[src/rtl/sigma_pkg.sv]
// Shared constants and elaboration helpers for the sigma accumulator and detector top.
package sigma_pkg;

    localparam int unsigned CH_NUM_DEF   = 4;
    localparam int unsigned DW_DEF       = 16;
    localparam int unsigned AVG_LOG2_DEF = 2;

    function automatic int unsigned clog2(input int unsigned value);
        int unsigned result = 0;
        for (int i = 0; i < 32; i++) begin
            if ((32'd1 << i) < value) begin
                result = i + 1;
            end
        end
        return result;
    endfunction

endpackage

[src/rtl/sigma_add_stage.sv]
// One registered adder-tree level: sums adjacent input pairs, one bit wider, with its valid bit.
module sigma_add_stage #(
    parameter int unsigned N_IN = 2,
    parameter int unsigned W    = 16
) (
    input  logic                           clk,
    input  logic                           rst_n,
    input  logic                           clear,
    input  logic                           in_valid,
    input  logic [N_IN*W-1:0]              in_data,
    output logic                           out_valid,
    output logic [(N_IN/2)*(W+1)-1:0]      out_data
);

    localparam int unsigned NO = N_IN / 2;
    localparam int unsigned WO = W + 1;

    logic [NO*WO-1:0] pair_sum;

    always_comb begin
        pair_sum = '0;
        for (int i = 0; i < NO; i++) begin
            pair_sum[i*WO +: WO] = WO'(in_data[2*i*W +: W]) + WO'(in_data[(2*i+1)*W +: W]);
        end
    end

    // Data only loads with a surviving valid so the tree output holds between frames.
    always_ff @(posedge clk) begin
        if (!rst_n) begin
            out_valid <= 1'b0;
            out_data  <= '0;
        end else begin
            out_valid <= in_valid & ~clear;
            if (in_valid && !clear) begin
                out_data <= pair_sum;
            end
        end
    end

endmodule

[src/rtl/sigma_accum.sv]
// Pipelined sum of CH_NUM unsigned channel results, with an optional 2^AVG_LOG2-frame average.
module sigma_accum
    import sigma_pkg::*;
#(
    parameter int unsigned CH_NUM   = CH_NUM_DEF,
    parameter int unsigned DW       = DW_DEF,
    parameter int unsigned AVG_LOG2 = AVG_LOG2_DEF,
    localparam int unsigned LV      = clog2(CH_NUM),
    localparam int unsigned SW      = DW + LV,
    localparam int unsigned AW      = SW + AVG_LOG2,
    localparam int unsigned CW      = (AVG_LOG2 > 0) ? AVG_LOG2 : 1
) (
    input  logic                 clk,
    input  logic                 rst_n,
    input  logic                 in_valid,
    input  logic [CH_NUM*DW-1:0] in_data,
    input  logic                 clear,
    output logic                 sum_valid,
    output logic [SW-1:0]        sum_data,
    output logic                 avg_valid,
    output logic [SW-1:0]        avg_data,
    output logic [CW-1:0]        win_cnt
);

    localparam int unsigned WIN = 32'd1 << AVG_LOG2;

    for (genvar k = 0; k < LV; k++) begin : g_lvl
        localparam int unsigned NI = CH_NUM >> k;
        localparam int unsigned WI = DW + k;

        logic                       v_in;
        logic [NI*WI-1:0]           d_in;
        logic                       v_out;
        logic [(NI/2)*(WI+1)-1:0]   d_out;

        if (k == 0) begin : g_first
            assign v_in = in_valid;
            assign d_in = in_data;
        end else begin : g_next
            assign v_in = g_lvl[k-1].v_out;
            assign d_in = g_lvl[k-1].d_out;
        end

        sigma_add_stage #(
            .N_IN (NI),
            .W    (WI)
        ) u_stage (
            .clk       (clk),
            .rst_n     (rst_n),
            .clear     (clear),
            .in_valid  (v_in),
            .in_data   (d_in),
            .out_valid (v_out),
            .out_data  (d_out)
        );
    end

    assign sum_valid = g_lvl[LV-1].v_out;
    assign sum_data  = g_lvl[LV-1].d_out;

    logic [AW-1:0] acc;
    logic [AW-1:0] acc_sum;
    logic          win_last;

    assign acc_sum  = acc + AW'(sum_data);
    assign win_last = (win_cnt == CW'(WIN - 1));

    // The closing sum goes straight into the average so back-to-back windows need no dead cycle.
    always_ff @(posedge clk) begin
        if (!rst_n) begin
            acc       <= '0;
            win_cnt   <= '0;
            avg_valid <= 1'b0;
            avg_data  <= '0;
        end else begin
            avg_valid <= 1'b0;
            if (clear) begin
                acc     <= '0;
                win_cnt <= '0;
            end else if (sum_valid) begin
                if (win_last) begin
                    avg_valid <= 1'b1;
                    avg_data  <= SW'(acc_sum >> AVG_LOG2);
                    acc       <= '0;
                    win_cnt   <= '0;
                end else begin
                    acc     <= acc_sum;
                    win_cnt <= win_cnt + CW'(1);
                end
            end
        end
    end

endmodule

[config.mk]
export PLATFORM = asap7
export DESIGN_NAME = sigma_accum
export DESIGN_NICKNAME = d
export VERILOG_FILES = /design/src/rtl/sigma_pkg.sv /design/src/rtl/sigma_add_stage.sv /design/src/rtl/sigma_accum.sv
export SDC_FILE = /design/constraint.sdc
export NUM_CORES = 1
export LEC_CHECK = 0
export CORE_UTILIZATION = 36
export CORNER = BC
export CTS_BUF_LIST = BUFx4_ASAP7_75t_R BUFx8_ASAP7_75t_R BUFx16f_ASAP7_75t_R
export DETAILED_ROUTE_END_ITERATION = 12
export DONT_BUFFER_PORTS = 1
export GPL_TIMING_DRIVEN = 0
export PLACE_DENSITY = 0.52
export REMOVE_ABC_BUFFERS = 1
export SLEW_MARGIN = 20
export SYNTH_ARGS = -nofsm -noshare
export SYNTH_HDL_FRONTEND = slang
export SYNTH_SLANG_ARGS = --single-unit
[constraint.sdc]
# times in ps, capacitances in fF
create_clock -name clk -period 290 [get_ports clk]
set_clock_uncertainty 5 [all_clocks]
set_input_delay 87 -clock clk [delete_from_list [all_inputs] [get_ports clk]]
set_output_delay 87 -clock clk [all_outputs]
set_load 0.5 [all_outputs]
==> impl_metrics.py, run 1 <==
metrics = {
    "worst_setup_path": {
        "endpoint_kind": "output pin",
        "crit_path_start_kind": "flop",
        "critical_path_arrival_ps": 174,
        "path_buf_inv": 1,
        "r2r_start": "g_lvl[1].u_stage.out_data[0]",
        "r2r_end": "avg_data[16]",
        "crit_required_ps": 198,
        "r2r_cells": 9,
        "crit_path_cell_trace": "INVx2",
        "setup.worst_path.class": "flop to output pin",
        "cp_slowest_cell": "DFFHQNx1",
        "r2r_slack_ps": 25,
        "path_depth": 1,
        "crit_path_max_incr_delay_ps": 82,
        "crit_path_max_fanout": 19,
        "crit_family": "flip-flops",
        "cp-startpoint": "g_lvl[1].u_stage.out_valid",
        "endpoint": "sum_valid",
    },
    "final_layout": {
        "area_growth_pct": 3.05,
        "drive_gt1_frac": 0.509,
        "multiInputGateArea_um2": 78.8,
        "finalNetCount": 928,
        "antenna_cells": 0,
        "fillCellCount": 1573,
        "seqCellArea_um2": 27.7,
        "utilization": 0.375,
    },
    "die": {
        "start_util": 0.364,
        "ios": 108,
        "row_count": 65,
        "die-area_um2": 387,
        "core-area_um2": 309,
        "die_w_um": 19.7,
        "die_h_um": 19.7,
    },
    "sta": {
        "rsz0062_at_grt": "no",
        "setup_violations": 0,
        "post-route-min-period_ps": 266,
        "tns_ps": 0,
        "fin_crit_sh": 0.918,
        "fmax_ghz": 3.76,
        "worst_pin_slew_ps": 138,
        "hold_viol": 0,
        "relSlewSlack": 0.569,
        "maxSlewViolCount": 0,
    },
    "clock_network": {
        "clock_sinks": 95,
        "clock_path_buffers": 2,
        "clock_latency_ps": 53,
        "cts.repair.resized": 0,
        "ctsHoldBuffers": 0,
        "numCtsBuffers": 9,
        "postCtsSetupRepairBufs": 0,
        "root_buffer": "BUFx4",
        "path_clk_slew_ps": 26,
        "htreeDepth": 3,
        "cts_tree": "built",
    },
    "global_route": {
        "grt_overflow": 0,
        "grt_pass1_vias": 6769,
        "grt_pass1_wl_mm": 3.31,
        "grtUsageTotal": 0.0664,
        "grt_max_degree": 71,
    },
    "yosys": {
        "syn-cell-area_um2": 112,
        "ys.flop_type": "DFFHQNx1",
        "yosysUniqueCellTypes": 44,
        "synth_top_area_share": 0.247,
        "synth.avg_cell_area_um2": 0.128,
        "ys_warn_count": 1,
        "synth-seq-cells": 95,
        "ys_seq_area_frac": 0.247,
        "async_reset_ff_frac": 0,
        "synthTopCellsByArea": "DFFHQNx1 (25%), XOR2x2 (10%), OA211x2 (7.2%)",
        "syn_inst": 880,
        "yosys.area.top_type": "DFFHQNx1",
    },
    "job": {
        "drv_cap": 0,
    },
    "drt": {
        "ant_nets": 0,
        "dr.pass1.iters": 4,
        "drc_errors": 0,
        "wire_per_inst_um": 2.10,
        "totalWireLength_mm": 2.08,
        "drt_first_iter_violations": 144,
        "vias": 7115,
        "vias_per_cell": 7.18,
    },
    "power": {
        "leakagePower_nw": 83.7,
        "power_mw": 1.18,
        "p_sw_frac": 0.308,
        "combPwrFrac": 0.275,
        "ir_drop_mv": 4.00,
        "clkPwrFrac": 0.266,
        "p_int_uw": 815,
        "power_frac_seq": 0.460,
        "powerDensity_nw_per_um2": 10200,
        "netSwitchingPower_uw": 362,
    },
    "placed_design": {
        "hpwl_mm": 1.64,
        "io_buffers": 0,
        "place.gp.congestion": 0.540,
    },
    "worst_hold_path": {
        "hp-class": "input pin to flop",
    },
    "status": {
        "outcome": "finished, final reports clean",
    },
}
==> layer usage <==
layer	GRT usage	routed length, um
M4	0.0363	197
M7	0	0
M6	0	0
M5	0.0119	51
M2	0.140	844
M3	0.134	991
==> power by group through the flow <==
stage / combinational (mW) / sequential, mW / clock [mW]
2_1_floorplan: 0.305 / 0.558 / 0
3_3_place_gp: 0.327 / 0.561 / 0
3_5_place_dp: 0.326 / 0.561 / 0
4_1_cts: 0.326 / 0.541 / 0.319
5_1_grt: 0.338 / 0.544 / 0.333
6_report: 0.323 / 0.541 / 0.313
==> worst min path at each step <==
stage                     start                          to  slack [ps]  cells past startpoint
floorplan           avg_data[7]                 avg_data[7]          39                      2
global placement    avg_data[7]                 avg_data[7]          40                      2
detailed placement  avg_data[7]                 avg_data[7]          40                      2
CTS                    in_valid  g_lvl[0].u_stage.out_valid          35                      1
global route           in_valid  g_lvl[0].u_stage.out_valid          32                      1
finish                 in_valid  g_lvl[0].u_stage.out_valid          34                      1
==> registers in the layout, indices dropped and copies added, names as in the netlist <==
register,cells
avg_data,18
acc,20
win_cnt,2
avg_valid,1
g_lvl.u_stage.out_data,52
g_lvl.u_stage.out_valid,2
==> per-stage QoR <==
step	area (um2)	cells	hold WS, ps	setup slack [ps]
CTS	116	991	34.5	3.29
floorplan	110	844	38.7	-29.2
finish	116	991	34.4	23.9
global placement	113	974	39.7	-68.8
detailed placement	114	975	40.3	0.0756
global route	116	991	31.9	12.6
==> cells by family (layout without fill, tap and decap cells) <==
kind of cell,after synthesis,in the layout,share of synthesized area
compound gates,212,212,0.228
xor+xnor,123,123,0.176
fa+ha+maj,59,59,0.0715
buf+inv,110,91,0.0529
flops,95,95,0.247
simple gates,281,281,0.225
==> synth_stat cells, types with 2 or more instances <==
cell type	instances
NOR3x1	3
AO221x1	10
XOR2x2	72
OA31x2	9
OA21x2	40
AOI21x1	10
AND3x1	25
NAND2x1	85
OR3x1	20
OAI22x1	2
AOI211x1	3
OA211x2	69
AND2x2	63
OAI21x1	8
AO21x1	34
OA22x2	4
AO22x1	7
XNOR2x2	50
AO31x2	3
BUFx2	34
AO32x1	5
OR4x1	7
FAx1	4
OR2x2	44
AO211x2	2
MAJx2	55
NOR2x1	18
INVx1	74
DFFHQNx1	95
AND4x1	10
OR5x1	2
==> final cells by class <==
type                    instances  area share
multi-input cells             675       0.680
flip-flops and latches         95       0.239
well taps                     130      0.0327
inverters                      74      0.0281
clock inverters                 7     0.00894
clock buffers                   9     0.00793
repair buffers                  1     0.00277
==> placed cells by master, fill, tap and decap left out, drive strengths merged, types with 3 or more instances in the layout <==
| master | n |
|---|---|
| AO221 | 11 |
| OAI21 | 8 |
| DFFHQN | 95 |
| MAJ | 55 |
| OR4 | 7 |
| OR3 | 21 |
| FA | 4 |
| OA21 | 40 |
| XNOR2 | 51 |
| OA22 | 4 |
| AO32 | 5 |
| AO31 | 3 |
| AND2 | 63 |
| AOI21 | 10 |
| BUF | 10 |
| OA211 | 69 |
| NOR3 | 3 |
| NAND2 | 85 |
| AOI211 | 3 |
| INV | 80 |
| XOR2 | 72 |
| AND3 | 25 |
| AND4 | 11 |
| OA31 | 9 |
| OR2 | 44 |
| NOR2 | 18 |
| AO22 | 7 |
| AO21 | 35 |
Note: power is estimated with default switching activity, not from simulation.
==> inputs of run 2 (changes only) <==
--- a/config.mk
+++ b/config.mk
@@ -12,7 +12,6 @@
 export DONT_BUFFER_PORTS = 1
 export GPL_TIMING_DRIVEN = 0
 export PLACE_DENSITY = 0.52
-export REMOVE_ABC_BUFFERS = 1
 export SLEW_MARGIN = 20
 export SYNTH_ARGS = -nofsm -noshare
 export SYNTH_HDL_FRONTEND = slang
==> impl_metrics.py, run 2 (synthesized netlist as in run 1, its figures left out) <==
metrics = {
    "final_layout": {
        "drive_gt1_frac": 0.526,
        "final_cell_mix": "DFFHQNx1 (95), NAND2x1 (85), INVx1 (74)",
        "antenna_cells": 0,
        "layout_commonest_cell": "DFFHQNx1",
        "area_growth_pct": 5.38,
        "fillCellCount": 1555,
        "largest_reg_flops": 52,
        "regMostFlops": "g_lvl.u_stage.out_data",
        "top_regs": "g_lvl.u_stage.out_data x52, acc x20, avg_data x18",
        "finalNetCount": 963,
    },
    "clock_network": {
        "ctsHoldBuffers": 0,
        "root_buffer": "BUFx4",
        "clock_latency_ps": 53,
        "clock_path_buffers": 2,
        "path_clk_slew_ps": 25,
        "numCtsBuffers": 9,
        "clock_sinks": 95,
        "cts.repair.resized": 0,
        "cts_tree": "built",
        "htreeDepth": 3,
        "postCtsSetupRepairBufs": 0,
    },
    "worst_setup_path": {
        "cp_slowest_cell": "DFFHQNx1",
        "crit_path_cell_trace": "NOR2x1, FAx1, MAJx2, MAJx2, OA21x2, OA21x2, OAI21x1, XNOR2x2, OA211x2",
        "r2r_cells": 9,
        "r2r_end": "avg_data[16]",
        "r2r_slack_ps": 23,
        "crit_required_ps": 330,
        "endpoint": "avg_data[16]",
        "crit_path_max_fanout": 6,
        "crit_path_start_kind": "flop",
        "setup.worst_path.class": "flop to flop",
        "r2r_start": "g_lvl[1].u_stage.out_data[0]",
        "endpoint_kind": "flop",
        "cp-startpoint": "g_lvl[1].u_stage.out_data[0]",
        "critical_path_arrival_ps": 306,
        "crit_path_max_incr_delay_ps": 53,
    },
    "die": {
        "row_count": 65,
        "die_h_um": 19.7,
        "die-area_um2": 387,
        "start_util": 0.364,
        "ios": 108,
        "core-area_um2": 309,
        "die_w_um": 19.7,
    },
    "power": {
        "p_sw_frac": 0.313,
        "combPwrFrac": 0.285,
        "leakagePower_nw": 85.9,
        "power_mw": 1.19,
        "clkPwrFrac": 0.259,
        "netSwitchingPower_uw": 371,
        "p_int_uw": 814,
        "ir_drop_mv": 2.57,
        "power_frac_seq": 0.456,
        "powerDensity_nw_per_um2": 10000,
    },
    "placed_design": {
        "io_buffers": 0,
        "hpwl_mm": 1.92,
        "place.gp.congestion": 0.550,
    },
    "sta": {
        "rsz0062_at_grt": "no",
        "hold_viol": 0,
        "hold_slack_ps": 41.4,
        "tns_ps": 0,
        "worst_pin_slew_ps": 71.9,
        "relSlewSlack": 0.775,
        "fin_crit_sh": 0.919,
        "setup_violations": 0,
        "maxSlewViolCount": 0,
        "fmax_ghz": 3.75,
        "post-route-min-period_ps": 267,
    },
    "yosys": {
        "synth_nets": 952,
    },
    "global_route": {
        "grt_pass1_wl_mm": 3.62,
        "grtUsageTotal": 0.0746,
        "grt_max_degree": 19,
        "grt_pass1_vias": 6987,
        "grt_overflow": 0,
    },
    "drt": {
        "wire_per_inst_um": 2.32,
        "vias_per_cell": 7.31,
        "totalWireLength_mm": 2.38,
        "dr.pass1.iters": 4,
        "drc_errors": 0,
        "vias": 7504,
        "ant_nets": 0,
        "drt_first_iter_violations": 132,
    },
    "worst_hold_path": {
        "hp-class": "flop to flop",
    },
    "status": {
        "outcome": "finished, final reports clean",
    },
    "job": {
        "drv_cap": 0,
    },
}
## run 2: cell count changes in the layout (fill, tap and decap cells not counted), sizes merged
cell / before / now
CKINVDC: 1 / 3
INV: 80 / 78
BUF: 10 / 45
## run 2: worst min path at each step
stage / startpoint / endpoint / slack, ps / cells past startpoint
global placement: avg_data[7] / avg_data[7] / 40 / 2
detailed placement: avg_data[7] / avg_data[7] / 40 / 2
finish: avg_data[7] / avg_data[7] / 41 / 2
floorplan: avg_data[7] / avg_data[7] / 39 / 2
CTS: avg_data[7] / avg_data[7] / 41 / 2
global route: in_valid / g_lvl[0].u_stage.out_data[12] / 41 / 2
## run 2: stage by stage
step / setup slack (ps) / util / instance area (um2) / std cells
after CTS: 23.5 / 0.383 / 118 / 1026
after global placement: 2.49 / 0.376 / 116 / 1010
final: 23.4 / 0.383 / 118 / 1026
after detailed placement: 2.80 / 0.376 / 116 / 1010
after global routing: 15.4 / 0.383 / 118 / 1026
after floorplan: 12.3 / - / 112 / 880
## run 2: critical path: cells and delay by family (launching register included)
family	cells	cell delay, ps
adders and majority gates	3	72
xor gates and xnor gates	1	26
AOI/OAI and AO/OA	4	86
DFF	1	53
and+or+nand+nor	1	15
## run 2: layout make-up
type                       count  area [um2]  share of cell area
multi-input combinational    675        78.7               0.665
sequential                    95        27.7               0.234
tap                          130        3.79              0.0320
inverter                      74        3.24              0.0273
buffer                        36        2.71              0.0229
clock inverter                 7        1.34              0.0113
clock buffer                   9       0.919             0.00776
## run 2: metal layers
layer	track usage	wire length (um)
M2	0.159	959
M3	0.155	1160
M4	0.0277	175
M5	0.0200	78
M6	0	0
M7	0	0
## run 2: power groups by stage
stage / combinational, mW / sequential, mW / clock, mW
finish: 0.338 / 0.540 / 0.307
global route: 0.353 / 0.543 / 0.323
CTS: 0.341 / 0.541 / 0.309
detailed placement: 0.340 / 0.561 / 0
global placement: 0.340 / 0.561 / 0
floorplan: 0.313 / 0.556 / 0
==> inputs of run 3 (changes only) <==
==> constraint.sdc (replaced) <==
# times in ps, capacitances in fF
create_clock -name clk -period 290 [get_ports clk]
set_clock_uncertainty 5 [all_clocks]
set_input_delay 14.5 -clock clk [delete_from_list [all_inputs] [get_ports clk]]
set_output_delay 14.5 -clock clk [all_outputs]
set_load 0.5 [all_outputs]
==> impl_metrics.py, run 3 (synthesized netlist as in run 1, its figures left out) <==
metrics = {
    "status": {
        "outcome": "finished, final reports clean",
    },
    "final_layout": {
        "multiInputGateArea_um2": 78.7,
        "final_cell_mix": "BUFx2 (107), DFFHQNx1 (95), NAND2x1 (85)",
        "finalNetCount": 1036,
        "seqCellArea_um2": 27.7,
        "antenna_cells": 0,
        "top_regs": "g_lvl.u_stage.out_data x52, acc x20, avg_data x18",
        "largest_reg_flops": 52,
        "regMostFlops": "g_lvl.u_stage.out_data",
        "layout_commonest_cell": "BUFx2",
        "area_growth_pct": 10.1,
        "fillCellCount": 1579,
        "drive_gt1_frac": 0.561,
    },
    "clock_network": {
        "clock_path_buffers": 2,
        "cts.repair.resized": 0,
        "ctsHoldBuffers": 64,
        "clock_latency_ps": 53,
        "numCtsBuffers": 9,
        "cts_tree": "built",
        "postCtsSetupRepairBufs": 0,
        "htreeDepth": 3,
        "clock_sinks": 95,
        "path_clk_slew_ps": 28,
        "root_buffer": "BUFx4",
    },
    "die": {
        "die_w_um": 19.7,
        "core-area_um2": 309,
        "row_count": 65,
        "die-area_um2": 387,
        "start_util": 0.364,
        "die_h_um": 19.7,
        "ios": 108,
    },
    "sta": {
        "worst_pin_slew_ps": 71.1,
        "fin_crit_sh": 0.921,
        "tns_ps": 0,
        "rsz0062_at_grt": "no",
        "relSlewSlack": 0.778,
        "setup_violations": 0,
        "maxSlewViolCount": 0,
        "fmax_ghz": 3.74,
        "post-route-min-period_ps": 267,
        "hold_viol": 0,
    },
    "power": {
        "combPwrFrac": 0.306,
        "netSwitchingPower_uw": 380,
        "p_sw_frac": 0.312,
        "power_frac_seq": 0.443,
        "leakagePower_nw": 89.2,
        "powerDensity_nw_per_um2": 9850,
        "power_mw": 1.22,
        "ir_drop_mv": 2.50,
        "p_int_uw": 838,
        "clkPwrFrac": 0.251,
    },
    "worst_setup_path": {
        "crit_path_start_kind": "flop",
        "critical_path_arrival_ps": 307,
        "r2r_cells": 9,
        "crit_required_ps": 329,
        "setup.worst_path.class": "flop to flop",
        "endpoint_kind": "flop",
        "crit_path_max_fanout": 6,
    },
    "drt": {
        "totalWireLength_mm": 2.44,
        "vias": 7844,
        "dr.pass1.iters": 4,
        "ant_nets": 0,
        "wire_per_inst_um": 2.22,
        "vias_per_cell": 7.14,
        "drt_first_iter_violations": 145,
        "wl_m2_um": 977,
        "m3_length_mm": 1.23,
        "drc_errors": 0,
        "dr_wl_m4_um": 164,
    },
    "job": {
        "drv_cap": 0,
    },
    "worst_hold_path": {
        "hp-class": "input pin to flop",
        "min_delay_path_depth": 3,
    },
    "placed_design": {
        "place.gp.congestion": 0.550,
        "io_buffers": 0,
        "hpwl_mm": 1.92,
    },
    "global_route": {
        "grt_pass1_vias": 7290,
        "grt_pass1_wl_mm": 3.73,
        "grt_overflow": 0,
        "grtUsageTotal": 0.0766,
        "grt_max_degree": 19,
    },
    "yosys": {
        "synth_nets": 952,
    },
}
[run 3: cell types whose count changed in the layout (fill, tap and decap cells not counted), sizes merged]
cell	delta
BUF	+73
[run 3: metal layers]
metal,vias to the layer above,GRT usage,share of wire
M1,3196,-,-
M2,4292,0.164,0.40
M3,290,0.162,0.50
M4,66,0.0256,0.067
M5,0,0.0185,0.029
M6,0,0,0
M7,-,0,0
[run 3: critical path: stages, from the launching register on]
cell	delay (ps)
DFFHQNx1	53
NOR2x1	15
FAx1	23
MAJx2	26
MAJx2	23
OA21x2	22
OA21x2	26
OAI21x1	19
XNOR2x2	25
OA211x2	18
[run 3: path summary, 6_finish.rpt]
path	startpoint	end	slack (ps)
worst max-delay path	g_lvl[1].u_stage.out_data[0]	avg_data[16]	23
worst min-delay path	in_data[54]	g_lvl[0].u_stage.out_data[23]	2
worst max register to register	g_lvl[1].u_stage.out_data[0]	avg_data[16]	23
worst min register to register	avg_data[7]	avg_data[7]	41
[run 3: stage by stage]
step | worst slack, ps | area (um2) | util | hold WS [ps] | instances
floorplan | 37.0 | 112 | - | 23.7 | 880
global placement | 21.9 | 116 | 0.376 | 27.5 | 1010
detailed placement | 21.0 | 116 | 0.376 | 27.6 | 1010
CTS | 23.5 | 123 | 0.398 | 0.0555 | 1090
global route | 15.4 | 124 | 0.401 | 0.138 | 1099
finish | 22.9 | 124 | 0.401 | 1.69 | 1099
[run 3: final cells by class]
type                            count  share of cell area
Buffer                             36              0.0219
Clock buffer                        9             0.00742
Clock inverter                      7              0.0108
Inverter                           74              0.0262
Multi-Input combinational cell    675               0.636
Sequential cell                    95               0.224
Tap cell                          130              0.0306
Timing Repair Buffer               73              0.0430
[run 3: power by group through the flow]
stage / Combinational (mW) / Clock [mW] / Sequential [mW]
after floorplan: 0.313 / 0 / 0.556
after global placement: 0.340 / 0 / 0.561
after detailed placement: 0.340 / 0 / 0.561
after CTS: 0.371 / 0.309 / 0.541
after global routing: 0.389 / 0.323 / 0.543
final: 0.372 / 0.306 / 0.540
